## src/rtl/sisc_pkg.sv

```systemverilog
// Shared SISC definitions: datapath widths and the fetch sequencer state encoding.
package sisc_pkg;

    localparam int ADDR_W  = 16;
    localparam int INSTR_W = 32;
    localparam int ENTRY_W = ADDR_W + INSTR_W;

    typedef enum logic [1:0] {
        IDLE   = 2'd0,
        FETCH  = 2'd1,
        HALTED = 2'd2
    } fetch_state_e;

endpackage

```

## src/rtl/fetch_fifo.sv

```systemverilog
// Prefetch queue: DEPTH-entry synchronous FIFO with flush, occupancy count
// and a combinational head read at the read pointer.
module fetch_fifo #(
    parameter  int DEPTH = 4,
    parameter  int WIDTH = 48,
    localparam int PW    = $clog2(DEPTH),
    localparam int CW    = PW + 1
) (
    input  logic             clk,
    input  logic             rst_f,
    input  logic             push_i,
    input  logic             pop_i,
    input  logic             flush_i,
    input  logic [WIDTH-1:0] wdata_i,
    output logic [WIDTH-1:0] head_o,
    output logic             valid_o,
    output logic             full_o,
    output logic [CW-1:0]    count_o
);

    logic [WIDTH-1:0] mem_q [DEPTH];
    logic [PW-1:0]    rd_ptr_q, rd_ptr_d;
    logic [PW-1:0]    wr_ptr_q, wr_ptr_d;
    logic [CW-1:0]    count_q, count_d;
    logic             push_eff, pop_eff;

    assign valid_o  = (count_q != '0);
    assign full_o   = (count_q == CW'(DEPTH));
    assign pop_eff  = pop_i && valid_o;
    // A push into a full queue is only legal when the head leaves the same cycle.
    assign push_eff = push_i && (!full_o || pop_eff);
    assign head_o   = mem_q[rd_ptr_q];
    assign count_o  = count_q;

    // Pointer and occupancy next-state; flush overrides everything.
    always_comb begin
        rd_ptr_d = rd_ptr_q;
        wr_ptr_d = wr_ptr_q;
        count_d  = count_q;
        if (flush_i) begin
            rd_ptr_d = '0;
            wr_ptr_d = '0;
            count_d  = '0;
        end else begin
            if (push_eff) wr_ptr_d = wr_ptr_q + PW'(1);
            if (pop_eff)  rd_ptr_d = rd_ptr_q + PW'(1);
            if (push_eff && !pop_eff)      count_d = count_q + CW'(1);
            else if (pop_eff && !push_eff) count_d = count_q - CW'(1);
        end
    end

    // Pointer/count registers.
    always_ff @(posedge clk or negedge rst_f) begin
        if (!rst_f) begin
            rd_ptr_q <= '0;
            wr_ptr_q <= '0;
            count_q  <= '0;
        end else begin
            rd_ptr_q <= rd_ptr_d;
            wr_ptr_q <= wr_ptr_d;
            count_q  <= count_d;
        end
    end

    // Entry storage; cleared on reset so the head reads zero until first fill.
    always_ff @(posedge clk or negedge rst_f) begin
        if (!rst_f) begin
            for (int i = 0; i < DEPTH; i++) mem_q[i] <= '0;
        end else if (push_eff && !flush_i) begin
            mem_q[wr_ptr_q] <= wdata_i;
        end
    end

endmodule

```

## src/rtl/fetch_ctrl.sv

```systemverilog
// Instruction-fetch sequencer: owns the fetch PC, drives the IM address,
// queues {pc, instr} pairs and hands the head to decode. Handles redirect
// (flush + refetch), fetch pause and permanent halt.
module fetch_ctrl
    import sisc_pkg::*;
#(
    parameter int                DEPTH    = 4,
    parameter logic [ADDR_W-1:0] RESET_PC = 16'h0000
) (
    input  logic                     clk,
    input  logic                     rst_f,
    input  logic                     fetch_en,
    output logic [ADDR_W-1:0]        im_addr,
    input  logic [INSTR_W-1:0]       im_data,
    output logic                     instr_valid,
    input  logic                     instr_ready,
    output logic [INSTR_W-1:0]       instr_data,
    output logic [ADDR_W-1:0]        instr_pc,
    input  logic                     redirect_en,
    input  logic [ADDR_W-1:0]        redirect_addr,
    input  logic                     halt_req,
    output logic                     halted,
    output logic [$clog2(DEPTH):0]   fq_count
);

    fetch_state_e      state_q, state_d;
    logic [ADDR_W-1:0] pc_q, pc_d;
    logic              push, pop, flush, full;
    logic [ENTRY_W-1:0] head;

    assign pop   = instr_valid && instr_ready;
    // Halt beats redirect; HALTED ignores redirects entirely.
    assign flush = redirect_en && !halt_req && (state_q != HALTED);
    // fetch_en gates the push directly so a mid-stream pause takes effect
    // in the same cycle rather than one cycle later via the state change.
    assign push  = (state_q == FETCH) && fetch_en && !redirect_en && !halt_req
                   && (!full || pop);

    assign im_addr    = pc_q;
    assign instr_pc   = head[ENTRY_W-1:INSTR_W];
    assign instr_data = head[INSTR_W-1:0];
    assign halted     = (state_q == HALTED);

    // Next state and next fetch PC.
    always_comb begin
        state_d = state_q;
        pc_d    = pc_q;
        case (state_q)
            IDLE:    if (fetch_en)  state_d = FETCH;
            FETCH:   if (!fetch_en) state_d = IDLE;
            HALTED:  state_d = HALTED;
            default: state_d = IDLE;
        endcase
        if (halt_req && state_q != HALTED) state_d = HALTED;
        if (flush)     pc_d = redirect_addr;
        else if (push) pc_d = pc_q + ADDR_W'(1);
    end

    // State and PC registers.
    always_ff @(posedge clk or negedge rst_f) begin
        if (!rst_f) begin
            state_q <= IDLE;
            pc_q    <= RESET_PC;
        end else begin
            state_q <= state_d;
            pc_q    <= pc_d;
        end
    end

    fetch_fifo #(
        .DEPTH (DEPTH),
        .WIDTH (ENTRY_W)
    ) u_fifo (
        .clk     (clk),
        .rst_f   (rst_f),
        .push_i  (push),
        .pop_i   (pop),
        .flush_i (flush),
        .wdata_i ({pc_q, im_data}),
        .head_o  (head),
        .valid_o (instr_valid),
        .full_o  (full),
        .count_o (fq_count)
    );

endmodule

```

## config.mk

```make
export PLATFORM = ihp-sg13g2
export DESIGN_NAME = fetch_ctrl
export DESIGN_NICKNAME = d
export VERILOG_FILES = /design/src/rtl/sisc_pkg.sv /design/src/rtl/fetch_fifo.sv /design/src/rtl/fetch_ctrl.sv
export SDC_FILE = /design/constraint.sdc
export NUM_CORES = 1
export LEC_CHECK = 0
export BUFFER_PORTS_ARGS = -buffer_cell sg13g2_buf_2
export CAP_MARGIN = 20
export CORE_MARGIN = 20
export CORE_UTILIZATION = 51
export CTS_CLUSTER_SIZE = 8
export DETAILED_ROUTE_END_ITERATION = 7
export PLACE_DENSITY = 0.79
export SETUP_SLACK_MARGIN = 0.15
export SYNTH_ARGS = -nofsm -noshare
export SYNTH_HDL_FRONTEND = slang
export SYNTH_SLANG_ARGS = --single-unit
```

## constraint.sdc

```tcl
create_clock -name clk -period 1.4 [get_ports clk]
set_input_delay 0.14 -clock clk [delete_from_list [all_inputs] [get_ports clk]]
set_output_delay 0.14 -clock clk [all_outputs]
set_load 0.01 [all_outputs]
```

== Yosys cells after proc, flatten, opt, wreduce, memory -nomap -nowiden ==
Index checks and enable logic that the tools add are counted.
Word-level totals
  register bits after elaboration: 217
  latch bits: 0
  memory bits (writable): 0
  ROM bits: 0
  memories: 0
Operators by class
  add/sub/neg operators: 5
  $mul: 0
  divide/modulo/power cells: 0
  magnitude comparators: 3
  eq/ne operators: 6
  shifts and indexed selects: 0
  multiplexer cells: 19
  bitwise operators: 2
  reductions and logical operators: 29
Operator list (count)
  bitwise mux 192 bit: 1
  2-to-1 mux 48 bit: 3
  binary-select mux 48 bit (select 2 bit): 1
  demux 48 bit (select 2 bit): 1
  2-to-1 mux 16 bit: 2
  adder 16 x 1 -> 16 bit, second input constant: 1
  logical AND 1 bit: 14
  2-to-1 mux 2 bit: 7
  2-to-1 mux 3 bit: 3
  greater-or-equal comparator 3 bit, second input constant: 2
  zero test 1 bit: 6
  inverter 2 -> 3 bit: 2
  one-hot mux 2 bit (3 select lines): 1
  nonzero test 2 bit: 3
  nonzero test 3 bit: 2
  adder 2 x 1 -> 2 bit, second input constant: 2
  adder 3 x 1 -> 3 bit, second input constant: 1
  == test 3 bit, second input constant: 1
  < comparator 3 x 1 -> 1 bit, second input constant: 1
  != test 3 x 2 -> 1 bit, second input constant: 1
  != test 3 bit, second input constant: 1
  subtractor 3 x 1 -> 3 bit, second input constant: 1
  == test 2 x 1 -> 1 bit, second input constant: 1
  == test 2 bit, second input constant: 1
  4 further kinds: 5

== Depth between registers and ports, before layout ==
Gate-level depths: netlist (run 1).
  depth in word-level cells: 11
  gate-level depth with buffers: 9
  mapped depth without buffers: 5

== By module ==
Synthesis (run 1) repeated with hierarchy kept, for this count alone.
Second synthesis, totals
  cell total of the unflattened synthesis: 639
  area total of the unflattened synthesis: 17899.1 um^2
By module, submodules not included
  fetch_fifo: times used 1, cells an instance 524, area an instance 16077.4 um^2
  fetch_ctrl: times used 1, cells an instance 115, area an instance 1821.7 um^2

== Worst setup path after synthesis (run 1) ==
No wires, ideal clock.
  path kind: flip-flop to flip-flop
  from: register u_fifo.count_q[2], in the netlist u_fifo.count_o[2]
  to: register u_fifo.mem_q[180] (netlist bit)
  setup time: 0.122 ns
  arrival: 1.098 ns
  required time: 1.278 ns
  slack: 0.180 ns
  cell stages (with the launch flop): 10
  buffers on the path: 4
  period minus slack after synthesis: 1.220 ns
  cells stage by stage: dfrbpq_1 buf_4 inv_1 nor4_2 nor2_2 nand3_1 buf_4 buf_16 buf_8 mux2_1
Between the ends
  cells in the longest elaborated chain, start to end: 6
  elaborated cells on any way between the ends: 10
  those cells by class: 1 x eq/ne; 9 x reduce/logical
Ends and longest elaborated chain
  from (decl): line fetch_fifo.sv:24  | logic [CW-1:0] count_q, count_d;
  from (signal assigned): line fetch_fifo.sv:61  | count_q <= count_d;
  == test 3 bit or nonzero test 3 bit (tied branches): line fetch_fifo.sv:28, fetch_fifo.sv:27
  zero test 1 bit or logical AND 1 bit (tied branches): line fetch_fifo.sv:31, fetch_ctrl.sv:37, fetch_ctrl.sv:31
  logical OR 1 bit or logical AND 1 bit (tied branches): line fetch_ctrl.sv:37, fetch_fifo.sv:29
  logical AND 1 bit or logical OR 1 bit (tied branches): line fetch_ctrl.sv:37, fetch_fifo.sv:31
  logical AND 1 bit *: line fetch_fifo.sv:31  | assign push_eff = push_i && (!full_o || pop_eff);
  logical AND 1 bit *: line fetch_fifo.sv:69  | end else if (push_eff && !flush_i) begin
  to (signal, indexed assignment): line fetch_fifo.sv:70  | mem_q[wr_ptr_q] <= wdata_i;
  to (decl): line fetch_fifo.sv:21  | logic [WIDTH-1:0] mem_q [DEPTH];
Mark *: on every way between the ends. The rest lies on a longest branch, timed or not.
A chain may end at the register's enable or synchronous reset.

== Final worst setup path (run 1) ==
  from: register state_q[1]
  to: register u_fifo.mem_q[64] (netlist bit)
Between the ends
  cells in the longest elaborated chain, start to end: 7
  elaborated cells on any way between the ends: 10
  those cells by class: 2 x eq/ne; 8 x reduce/logical
Ends and longest elaborated chain
  from (decl): line fetch_ctrl.sv:26  | fetch_state_e state_q, state_d;
  from (signal assigned): line fetch_ctrl.sv:65  | state_q <= state_d;
  == test 2 x 1 -> 1 bit: line fetch_ctrl.sv:36  | assign push = (state_q == FETCH) && fetch_en && !redirect_en && !halt_req
  logical AND 1 bit (3 in a row): line fetch_ctrl.sv:36
  logical AND 1 bit: line fetch_ctrl.sv:37  | && (!full || pop);
  logical AND 1 bit: line fetch_fifo.sv:31
  logical AND 1 bit *: line fetch_fifo.sv:69
Marks and branches as above.

==> impl_metrics.toml, run 1 <==
[synth]
synth.area.top_cells = "dfrbpq_1 59%, mux2_1 19%, mux4_1 10%"
seq_area_frac_synth_pct = 58.7
synthDistinctLibCells = 33
ys.warnings.count = 1
yosys_register_bits = 217
synth_top_cell_by_area = "dfrbpq_1"
synth-main-ff-cell = "dfrbpq_1"
syn_inst = 663
synth_common_cells = "217 x dfrbpq_1, 193 x mux2_1, 48 x mux4_1"
synth_most_common_cell = "dfrbpq_1"
synth_top_area_share_pct = 58.7
syn_area_per_cell_sq_um = 27.3
synth_fp_nets = 717
synth_area_sq_mm = 0.0181

[place]
dpl.hpwl_um = 25200
numPortBuffers = 122
dpl_worst_slack_ps = -14.8
place_congestion = 0.545
dp.cells = 845

[floorplan]
core_area_sq_mm = 0.0349
num_io_pins = 123
die-area_sq_mm = 0.0522
row_count = 49
die_x_um = 228
start_util_pct = 52.0
die_h_um = 228
taps = 0

[worst_setup_path]
ff2ff_path_depth = 7
r2r_slack_ps = 120
slowest_delay_ps = 200
worst_path_max_delay_cell = "nor3_2"
start_kind = "register"
cp.required_ps = 1570
regToRegStartpoint = "state_q[1]$_DFFE_PN0P_"
reg2reg_to = "u_fifo.mem_q[64]$_DFFE_PN0P_"
path_max_fanout = 7
crit_type = "register to register"
end_kind = "register"
critPathArrivalTime_ps = 1450
worstPathCellList = "nor2_2 > and4_1 > nand2_2 > nor3_2 > buf_8 > buf_16 > mux2_1"

[clock_network]
clock_latency_ps = 300
cts-htree-levels = 2
cts_root_buf = "buf_8"
cts.sinks = 217
clk_path_buf_depth = 3
cts_tree = "built"
clk_pin_slew_ps = 30
cts_inserted_buffers = 33

[worst_hold_path]
min_from = "redirect_addr[13]"
whs_path_depth = 3
hold_end = "im_addr[13]$_DFFE_PN0P_"
hold_class = "input port to register"

[grt]
grt_start_max_net_pins = 9
grtUsageTotal_pct = 8.56
grt_pass1_vias = 6972
antenna_found_initial = 0
grt_pass1_wl_um = 51900
overflow = 0

[timing]
fin_crit_sh_pct = 91.6
worst_slew_pin_slew_ps = 251
fmax_ghz = 0.780
fanout_violations = 0
maxSlewViolCount = 0
rsz0062_at_grt = "yes"
finalSetupViolations = 0
hold_violations = 0
fin_crit_ps = 1280
setup_ws_ps = 117
slew_headroom_pct = 90.0
skew_ps = 9.06

[routing]
wl_um = 34600
ant_nets = 0
wl_metal3_um = 15300
drtIter0Drc = 317
drt-metal2-wl_um = 18700
drtPass1Iterations = 4
wl_metal4_um = 586
via_count = 6239
wl_per_cell_um = 38.1
drcViolationCount = 0
via_per_inst = 6.87

[flow_run]
drv_cap = 0

[status]
status = "finished, final reports clean"

[finish]
finish.utilization_pct = 64.4
nNetsFinal = 962
final_layout_size_suffix_gt1_share_pct = 27.0
diodes = 0
syn_to_final_growth_pct = 24.1
fin_cells = 908

[pwr]
p_leak_nw = 992
p_total_mw = 16.7
power_density_mw_per_mm2 = 743
peakVddDrop_v = 0.0477
## how the worst max path moves through the flow
stage / start / endpoint / depth (start not counted)
after floorplan: u_fifo.count_o[2]$_DFFE_PN0P_ / u_fifo.mem_q[180]$_DFFE_PN0P_ / 9
after global placement: halt_req / u_fifo.mem_q[104]$_DFFE_PN0P_ / 8
after detailed placement: halt_req / u_fifo.mem_q[103]$_DFFE_PN0P_ / 8
after CTS: u_fifo.rd_ptr_q[0]$_DFFE_PN0P_ / instr_pc[11] / 4
after global routing: state_q[1]$_DFFE_PN0P_ / u_fifo.mem_q[64]$_DFFE_PN0P_ / 7
final: state_q[1]$_DFFE_PN0P_ / u_fifo.mem_q[64]$_DFFE_PN0P_ / 7
## layout by cell type, fill, tap and decap left out, types with 8 or more instances in the layout
master | synthesis | routed
inv_1 | 13 | 14
a21oi_1 | 9 | 8
buf_8 | 13 | 28
buf_16 | 1 | 55
mux4_1 | 48 | 48
nor2_1 | 17 | 17
nand3_1 | 10 | 10
a22oi_1 | 11 | 11
o21ai_1 | 18 | 18
dfrbpq_1 | 217 | 211
buf_1 | 30 | 76
buf_2 | 12 | 140
xnor2_1 | 8 | 8
nand2_1 | 9 | 9
mux2_1 | 193 | 193
## layer usage
layer	part of all wire [%]	GRT usage (%)	up-vias
Metal5	0	0	-
Metal2	54	21.5	2983
Metal1	-	-	3148
Metal3	44	13.5	108
Metal4	1.7	0.0592	0
## critical path, delay by kind of cell, from the launching register on
kind	cells	cell delay, ps
AND/OR/NAND/NOR	4	550
buffers and inverters	2	260
flip-flops	1	180
multiplexers	1	170
## cell type report
type	count	area [sq um]
clock buffers	34	1430
clock inverters	1	5.44
fillers	1471	12400
inverters	13	70.8
multi-input cells	370	6650
flip-flops and latches	217	10600
repair buffers	273	3660
## power by group
part / total, mW / internal [mW] / switching, mW
clock network: 5.01 / 3.26 / 1.75
registers: 8.66 / 8.56 / 0.106
logic: 3.02 / 2.05 / 0.977
total: 16.7 / 13.9 / 2.83
## flip-flops by register name (all words and copies together) (netlist names)
| signal | cells |
|---|---|
| u_fifo.wr_ptr_q | 2 |
| u_fifo.mem_q | 192 |
| state_q | 2 |
| u_fifo.rd_ptr_q | 2 |
| im_addr | 16 |
| u_fifo.count_o | 3 |
## stage by stage
stage | TNS [ps] | cell area [sq um] | hold WS (ps)
CTS | 0 | 21800 | 20.2
global placement | 0 | 19700 | 308
finish | 0 | 22500 | 44.1
floorplan | 0 | 18100 | 227
detailed placement | -80.5 | 19700 | 309
global route | 0 | 22500 | 27.0
## kinds of logic after synthesis
group,Yosys count,share of synthesized area [%]
AOI/OAI and AO/OA,39,2.08
DFF,217,58.7
buffers and inverters,76,4.70
and+or+nand+nor,78,4.10
muxes,241,29.4
xor gates and xnor gates,12,0.962
## what timing repair did
action	in CTS	in global routing
gates cloned	0	0
endpoints found under the setup margin	225	225
pin swaps	8	5
hold buffers	2	0
resized for setup	68	46
setup buffers	9	17
hold endpoints to repair	2	0
No activity file was read; power rests on OpenSTA's default activity.
==> run 2: changes to the inputs <==
--- a/config.mk
+++ b/config.mk
@@ -11,8 +11,9 @@
 export CORE_UTILIZATION = 51
 export CTS_CLUSTER_SIZE = 8
 export DETAILED_ROUTE_END_ITERATION = 7
-export PLACE_DENSITY = 0.79
+export PLACE_DENSITY = 0.8
 export SETUP_SLACK_MARGIN = 0.15
 export SYNTH_ARGS = -nofsm -noshare
 export SYNTH_HDL_FRONTEND = slang
+export SYNTH_HIERARCHICAL = 1
 export SYNTH_SLANG_ARGS = --single-unit
==> impl_metrics.toml, run 2 <==
[pwr]
p_sw_mw = 2.13
swShare_pct = 15.1
pwr-share-clk_pct = 35.5
pwr-share-comb_pct = 3.5
p_int_mw = 12.0
power_density_mw_per_mm2 = 601
seqPwrFrac_pct = 60.9
p_leak_nw = 904
peakVddDrop_v = 0.00787
p_total_mw = 14.1

[timing]
maxSlewViolCount = 0
hold_violations = 0
setup_ws_ps = -200
rsz0062_at_grt = "yes"
holdWs_ps = 18.9
fanout_violations = 0
worst_slew_pin_slew_ps = 244
skew_ps = 7.35
fin_crit_ps = 1600
slew_headroom_pct = 90.3
fmax_ghz = 0.625
fin_crit_sh_pct = 114
finalSetupViolations = 196

[synth]
synth.area.top_cells = "dfrbpq_1 59%, mux2_1 20%, mux4_1 10%"
synth_fp_nets = 693
ys.warnings.count = 4
yosys_register_bits = 217
synth_most_common_cell = "dfrbpq_1"
synth_common_cells = "217 x dfrbpq_1, 193 x mux2_1, 48 x mux4_1"
synth_top_area_share_pct = 59.4
seq_area_frac_synth_pct = 59.4
synth-main-ff-cell = "dfrbpq_1"
synth_top_cell_by_area = "dfrbpq_1"
synth_area_sq_mm = 0.0179
synthDistinctLibCells = 33
syn_area_per_cell_sq_um = 28.0
syn_inst = 639

[clock_network]
clk_path_buf_depth = 3
clock_latency_ps = 300
cts_tree = "built"
postCtsHoldBufs = 0
cts.sinks = 217
cts_root_buf = "buf_8"
cts_inserted_buffers = 33
clk_pin_slew_ps = 30
cts-htree-levels = 2

[routing]
via_count = 6354
drcViolationCount = 0
drtPass1Iterations = 4
wl_per_cell_um = 38.4
drtIter0Drc = 337
via_per_inst = 6.86
ant_nets = 0
wl_um = 35600

[finish]
final_cell_mix = "212 x dfrbpq_1, 193 x mux2_1, 144 x buf_2"
final_area_sq_mm = 0.0234
top_register = "u_fifo/mem_q"
syn_to_final_growth_pct = 30.9
largest_reg_flops = 192
final_common_cell = "dfrbpq_1"
nNetsFinal = 980
diodes = 0
fin_cells = 926
final_layout_size_suffix_gt1_share_pct = 30.2

[floorplan]
die-area_sq_mm = 0.0517
die_h_um = 227
die_x_um = 227
row_count = 48
num_io_pins = 123
start_util_pct = 52.8
taps = 0
core_area_sq_mm = 0.0339

[worst_setup_path]
start_kind = "register"
worst_path_max_delay_cell = "o21ai_1"
critPathArrivalTime_ps = 1780
slowest_delay_ps = 190
crit_cells = 10
ff2ff_path_depth = 10
cp_top_family = "simple AND/OR/NAND/NOR gates"
r2r_slack_ps = -200
timing.critical_path.buf_inv = 4
end_kind = "register"
worstPathCellList = "or3_1 > and2_2 > buf_1 > nand2b_1 > o21ai_1 > buf_1 > or4_1 > buf_8 > buf_8 > mux2_1"
crit_type = "register to register"
cp.required_ps = 1580
path_max_fanout = 7

[place]
dp.cells = 861
place_congestion = 0.563
postPlaceCellArea_sq_mm = 0.0199
numPortBuffers = 122
dpl_worst_slack_ps = -132
dpl.hpwl_um = 25100

[grt]
grt_pass1_vias = 6908
antenna_found_initial = 0
overflow = 0
grtUsageTotal_pct = 8.50
grt_pass1_wl_um = 51600
grt_start_max_net_pins = 9

[worst_hold_path]
whs_path_depth = 3
hold_class = "input port to register"

[status]
status = "finished, violations left"
violations = "negative setup slack"

[flow_run]
drv_cap = 0
-- run 2: power groups by stage --
| stage | logic, mW | clock network [mW] | registers, mW |
|---|---|---|---|
| 5_1_grt | 0.540 | 5.22 | 8.59 |
| 2_1_floorplan | 0.0938 | 0 | 8.69 |
| 4_1_cts | 0.484 | 5.01 | 8.58 |
| 3_3_place_gp | 0.458 | 0 | 8.65 |
| 3_5_place_dp | 0.480 | 0 | 8.65 |
| 6_report | 0.494 | 5.01 | 8.59 |
-- run 2: path summary, 6_finish.rpt --
| check | endpoint | startpoint |
|---|---|---|
| worst max-delay path | u_fifo/mem_q[129]$_DFFE_PN0P_ | u_fifo/count_o[1]$_DFFE_PN0P_ |
| worst min-delay path | im_addr[1]$_DFFE_PN0P_ | redirect_addr[1] |
| worst max register to register | u_fifo/mem_q[129]$_DFFE_PN0P_ | u_fifo/count_o[1]$_DFFE_PN0P_ |
| worst min register to register | u_fifo/mem_q[2]$_DFFE_PN0P_ | u_fifo/mem_q[2]$_DFFE_PN0P_ |
| max in group asynchronous | u_fifo/mem_q[166]$_DFFE_PN0P_ | rst_f |
| min in group asynchronous | u_fifo/mem_q[17]$_DFFE_PN0P_ | rst_f |
-- run 2: cell families (layout without fill, tap and decap cells) --
family          after synthesis  after routing  synth area share [%]
flops                       217            217                  59.4
buf+inv                      56            343                  3.71
mux                         241            241                  29.8
simple gates                 81             81                  4.25
compound gates               24             24                  1.25
xor+xnor                     20             20                  1.62
-- run 2: final cells by class --
class                      count  area (sq um)
sequential                   217         10600
fill                        1280         10500
multi-input combinational    366          6700
timing repair buffer         297          4590
clock buffer                  34          1430
inverter                      11          61.7
clock inverter                 1          5.44
-- run 2: per-layer routing --
layer,share of wire (%),wire length (um),vias up,GRT usage [%]
Metal4,1.5,519,0,0.128
Metal5,0,0,-,0
Metal2,55,19500,3084,20.8
Metal3,44,15600,106,13.9
Metal1,-,-,3164,-
-- run 2: timing repair --
action | 4_1_cts | 5_1_grt
setup buffers | 14 | 16
hold endpoints to repair | 0 | 0
gates resized for setup | 96 | 78
setup endpoints to repair | 248 | 242
pin swaps | 12 | 21
-- run 2: worst min-delay path, cell delays in order --
cell and delay (ps):
buf_2 50, nor2_1 30, a21oi_1 30
-- run 2: metrics by stage --
| step | util [%] | setup TNS [ps] |
|---|---|---|
| 2_1_floorplan | - | -38390 |
| 3_3_place_gp | 58.9 | -2440 |
| 3_5_place_dp | 58.9 | -14550 |
| 4_1_cts | 65.9 | -7700 |
| 5_1_grt | 69.1 | -35910 |
| 6_report | 69.1 | -20690 |
==> run 3: changes to the inputs <==
--- a/config.mk
+++ b/config.mk
@@ -5,13 +5,15 @@
 export SDC_FILE = /design/constraint.sdc
 export NUM_CORES = 1
 export LEC_CHECK = 0
+export ABC_AREA = 1
 export BUFFER_PORTS_ARGS = -buffer_cell sg13g2_buf_2
 export CAP_MARGIN = 20
 export CORE_MARGIN = 20
 export CORE_UTILIZATION = 51
 export CTS_CLUSTER_SIZE = 8
 export DETAILED_ROUTE_END_ITERATION = 7
-export PLACE_DENSITY = 0.8
+export GPL_TIMING_DRIVEN = 0
+export PLACE_DENSITY = 0.79
 export SETUP_SLACK_MARGIN = 0.15
 export SYNTH_ARGS = -nofsm -noshare
 export SYNTH_HDL_FRONTEND = slang
==> impl_metrics.toml, run 3 <==
[pwr]
p_leak_nw = 722
power_density_mw_per_mm2 = 682
peakVddDrop_v = 0.0121

[grt]
overflow = 0
antenna_found_initial = 0
grt_pass1_wl_um = 88300
grt_pass1_vias = 10800
grt_start_max_net_pins = 9
grtUsageTotal_pct = 14.4

[floorplan]
taps = 0
row_count = 49
start_util_pct = 52.9
num_io_pins = 123
die_x_um = 232
die_h_um = 232
die-area_sq_mm = 0.0537
core_area_sq_mm = 0.0354

[synth]
synthSimpleGateAreaFrac_pct = 15.3
syn_inst = 1141
syn_area_per_cell_sq_um = 16.4
synth_compound_area_share_pct = 18.7
ys.warnings.count = 4
synth_area_sq_mm = 0.0187
synth_fp_nets = 1195
synth.area.top_cells = "dfrbpq_1 57%, a21oi_1 10%, nand2_1 8.6%"
synth-xor-area-share_pct = 0.0775
synth_top_area_share_pct = 56.8
synth_comb_area_leader = "compound AO/OA/AOI/OAI gates"
synthDistinctLibCells = 25
synth_most_common_cell = "nand2_1"
synthMuxAreaShare_pct = 0
yosys_register_bits = 217
synth_top_cell_by_area = "dfrbpq_1"
seq_area_frac_synth_pct = 56.8
synth-main-ff-cell = "dfrbpq_1"
synth_common_cells = "221 x nand2_1, 217 x dfrbpq_1, 208 x a21oi_1"

[timing]
worst_slew_pin_slew_ps = 297
hold_violations = 0
fanout_violations = 0
finalSetupViolations = 234
slew_headroom_pct = 88.2
maxSlewViolCount = 0
fin_crit_sh_pct = 141
fin_tns_setup_ps = -84420
setup_ws_ps = -570
fmax_ghz = 0.508
skew_ps = 9.86
holdWs_ps = 24.3
rsz0062_at_grt = "yes"
fin_crit_ps = 1970

[finish]
multiInputGateArea_sq_mm = 0.00784
final_common_cell = "dfrbpq_1"
syn_to_final_growth_pct = 68.8
diodes = 0
final_area_sq_mm = 0.0316
finish.utilization_pct = 89.3
area.sequential_sq_mm = 0.0106
nNetsFinal = 1660
top_register = "u_fifo/mem_q"
final_layout_size_suffix_gt1_share_pct = 47.7
final_cell_mix = "207 x dfrbpq_1, 183 x buf_16, 168 x a21oi_2"
largest_reg_flops = 192
fillers = 726

[routing]
drtPass1Iterations = 8
drcViolationCount = 0
via_per_inst = 7.72
wl_per_cell_um = 47.1
wl_um = 75600
drtIter0Drc = 1323
via_count = 12400
ant_nets = 0

[worst_setup_path]
critPathArrivalTime_ps = 2150
start_kind = "register"
end_kind = "register"
worst_path_max_delay_cell = "dfrbpq_2"
worstPathCellList = "nor2_2 > nand2_2 > nand2_2 > nand2_2 > nand4_1 > inv_2 > buf_8 > nand2_2 > inv_4 > nand3_1 > buf_1 > buf_1 > buf_1 > buf_1 > buf_1 > buf_2 > buf_1 > buf_1 > buf_2 > buf_2 > buf_2 > o21ai_1"
path_max_fanout = 3
slowest_delay_ps = 200
cp.required_ps = 1580
crit_top_cell = "buf_1"
crit_type = "register to register"

[place]
postPlaceCellArea_sq_mm = 0.0208
place_congestion = 0.563
numPortBuffers = 122
dpl.hpwl_um = 33100

[status]
status = "finished, violations left"
violations = "negative setup slack"

[clock_network]
cts_root_buf = "buf_8"
postCtsHoldBufs = 0
clk_path_buf_depth = 3
cts_inserted_buffers = 33
cts_tree = "built"
clock_latency_ps = 320
cts-htree-levels = 2
clk_pin_slew_ps = 30
cts.sinks = 217

[flow_run]
drv_cap = 0

[worst_hold_path]
hold_class = "input port to register"
[run 3: power breakdown]
part | total, mW | switching (mW) | internal, mW
Clock | 5.28 | 2.02 | 3.26
Sequential | 8.48 | 0.0441 | 8.43
Combinational | 7.80 | 3.59 | 4.21
Total | 21.6 | 5.66 | 15.9
[run 3: through the flow]
step | instances | setup slack (ps) | power (mW)
finish | 1606 | -570 | 21.6
global route | 1606 | -682 | 21.9
CTS | 1529 | -271 | 19.6
detailed placement | 1376 | -1150 | 11.7
global placement | 1263 | -1610 | 11.4
floorplan | 1141 | 40.6 | 10.0
[run 3: timing repair]
item                       CTS  global route
hold endpoints to repair     0             0
cloned                       0             0
resized for setup          655           289
setup buffers              118            77
setup endpoints to repair  262           264
pin swaps                   59            82
[run 3: path summary, 6_finish.rpt]
check | cells after the start | start | end | slack (ps)
max in group asynchronous | 5 | rst_f | u_fifo/mem_q[52]$_DFFE_PN0P_ | 130
max | 22 | u_fifo/count_o[1]$_DFFE_PN0P_ | u_fifo/wr_ptr_q[0]$_DFFE_PN0P_ | -570
min reg2reg | 2 | u_fifo/mem_q[181]$_DFFE_PN0P_ | u_fifo/mem_q[181]$_DFFE_PN0P_ | 290
min | 3 | redirect_addr[0] | im_addr[0]$_DFFE_PN0P_ | 20
max reg2reg | 22 | u_fifo/count_o[1]$_DFFE_PN0P_ | u_fifo/wr_ptr_q[0]$_DFFE_PN0P_ | -570
min in group asynchronous | 2 | rst_f | u_fifo/mem_q[178]$_DFFE_PN0P_ | 220
[run 3: cells by family after synthesis]
kind of cell    count (synthesis)
xor+xnor                        1
simple gates                  378
compound gates                373
flops                         217
buf+inv                       172
[run 3: cell type report]
type	count	area share (%)
inverters	92	1.93
flip-flops and latches	217	33.7
repair buffers	430	25.9
clock inverters	1	0.0172
multi-input cells	752	24.8
clock buffers	34	4.54
plain buffers	80	9.07
[run 3: per-layer routing]
metal   vias up  track usage, %  routed length (um)
Metal1     4927               -                   -
Metal2     6059            37.3               33800
Metal5        -               0                 315
Metal3     1377            19.8               28300
Metal4       43            2.66               13100
[run 3: worst max-delay path: cells and delay by family, from the launching register on]
kind / cells / cell delay (ps)
buffers and inverters: 14 / 1040
and+or+nand+nor: 7 / 550
DFF: 1 / 200
AOI/OAI and AO/OA: 1 / 40
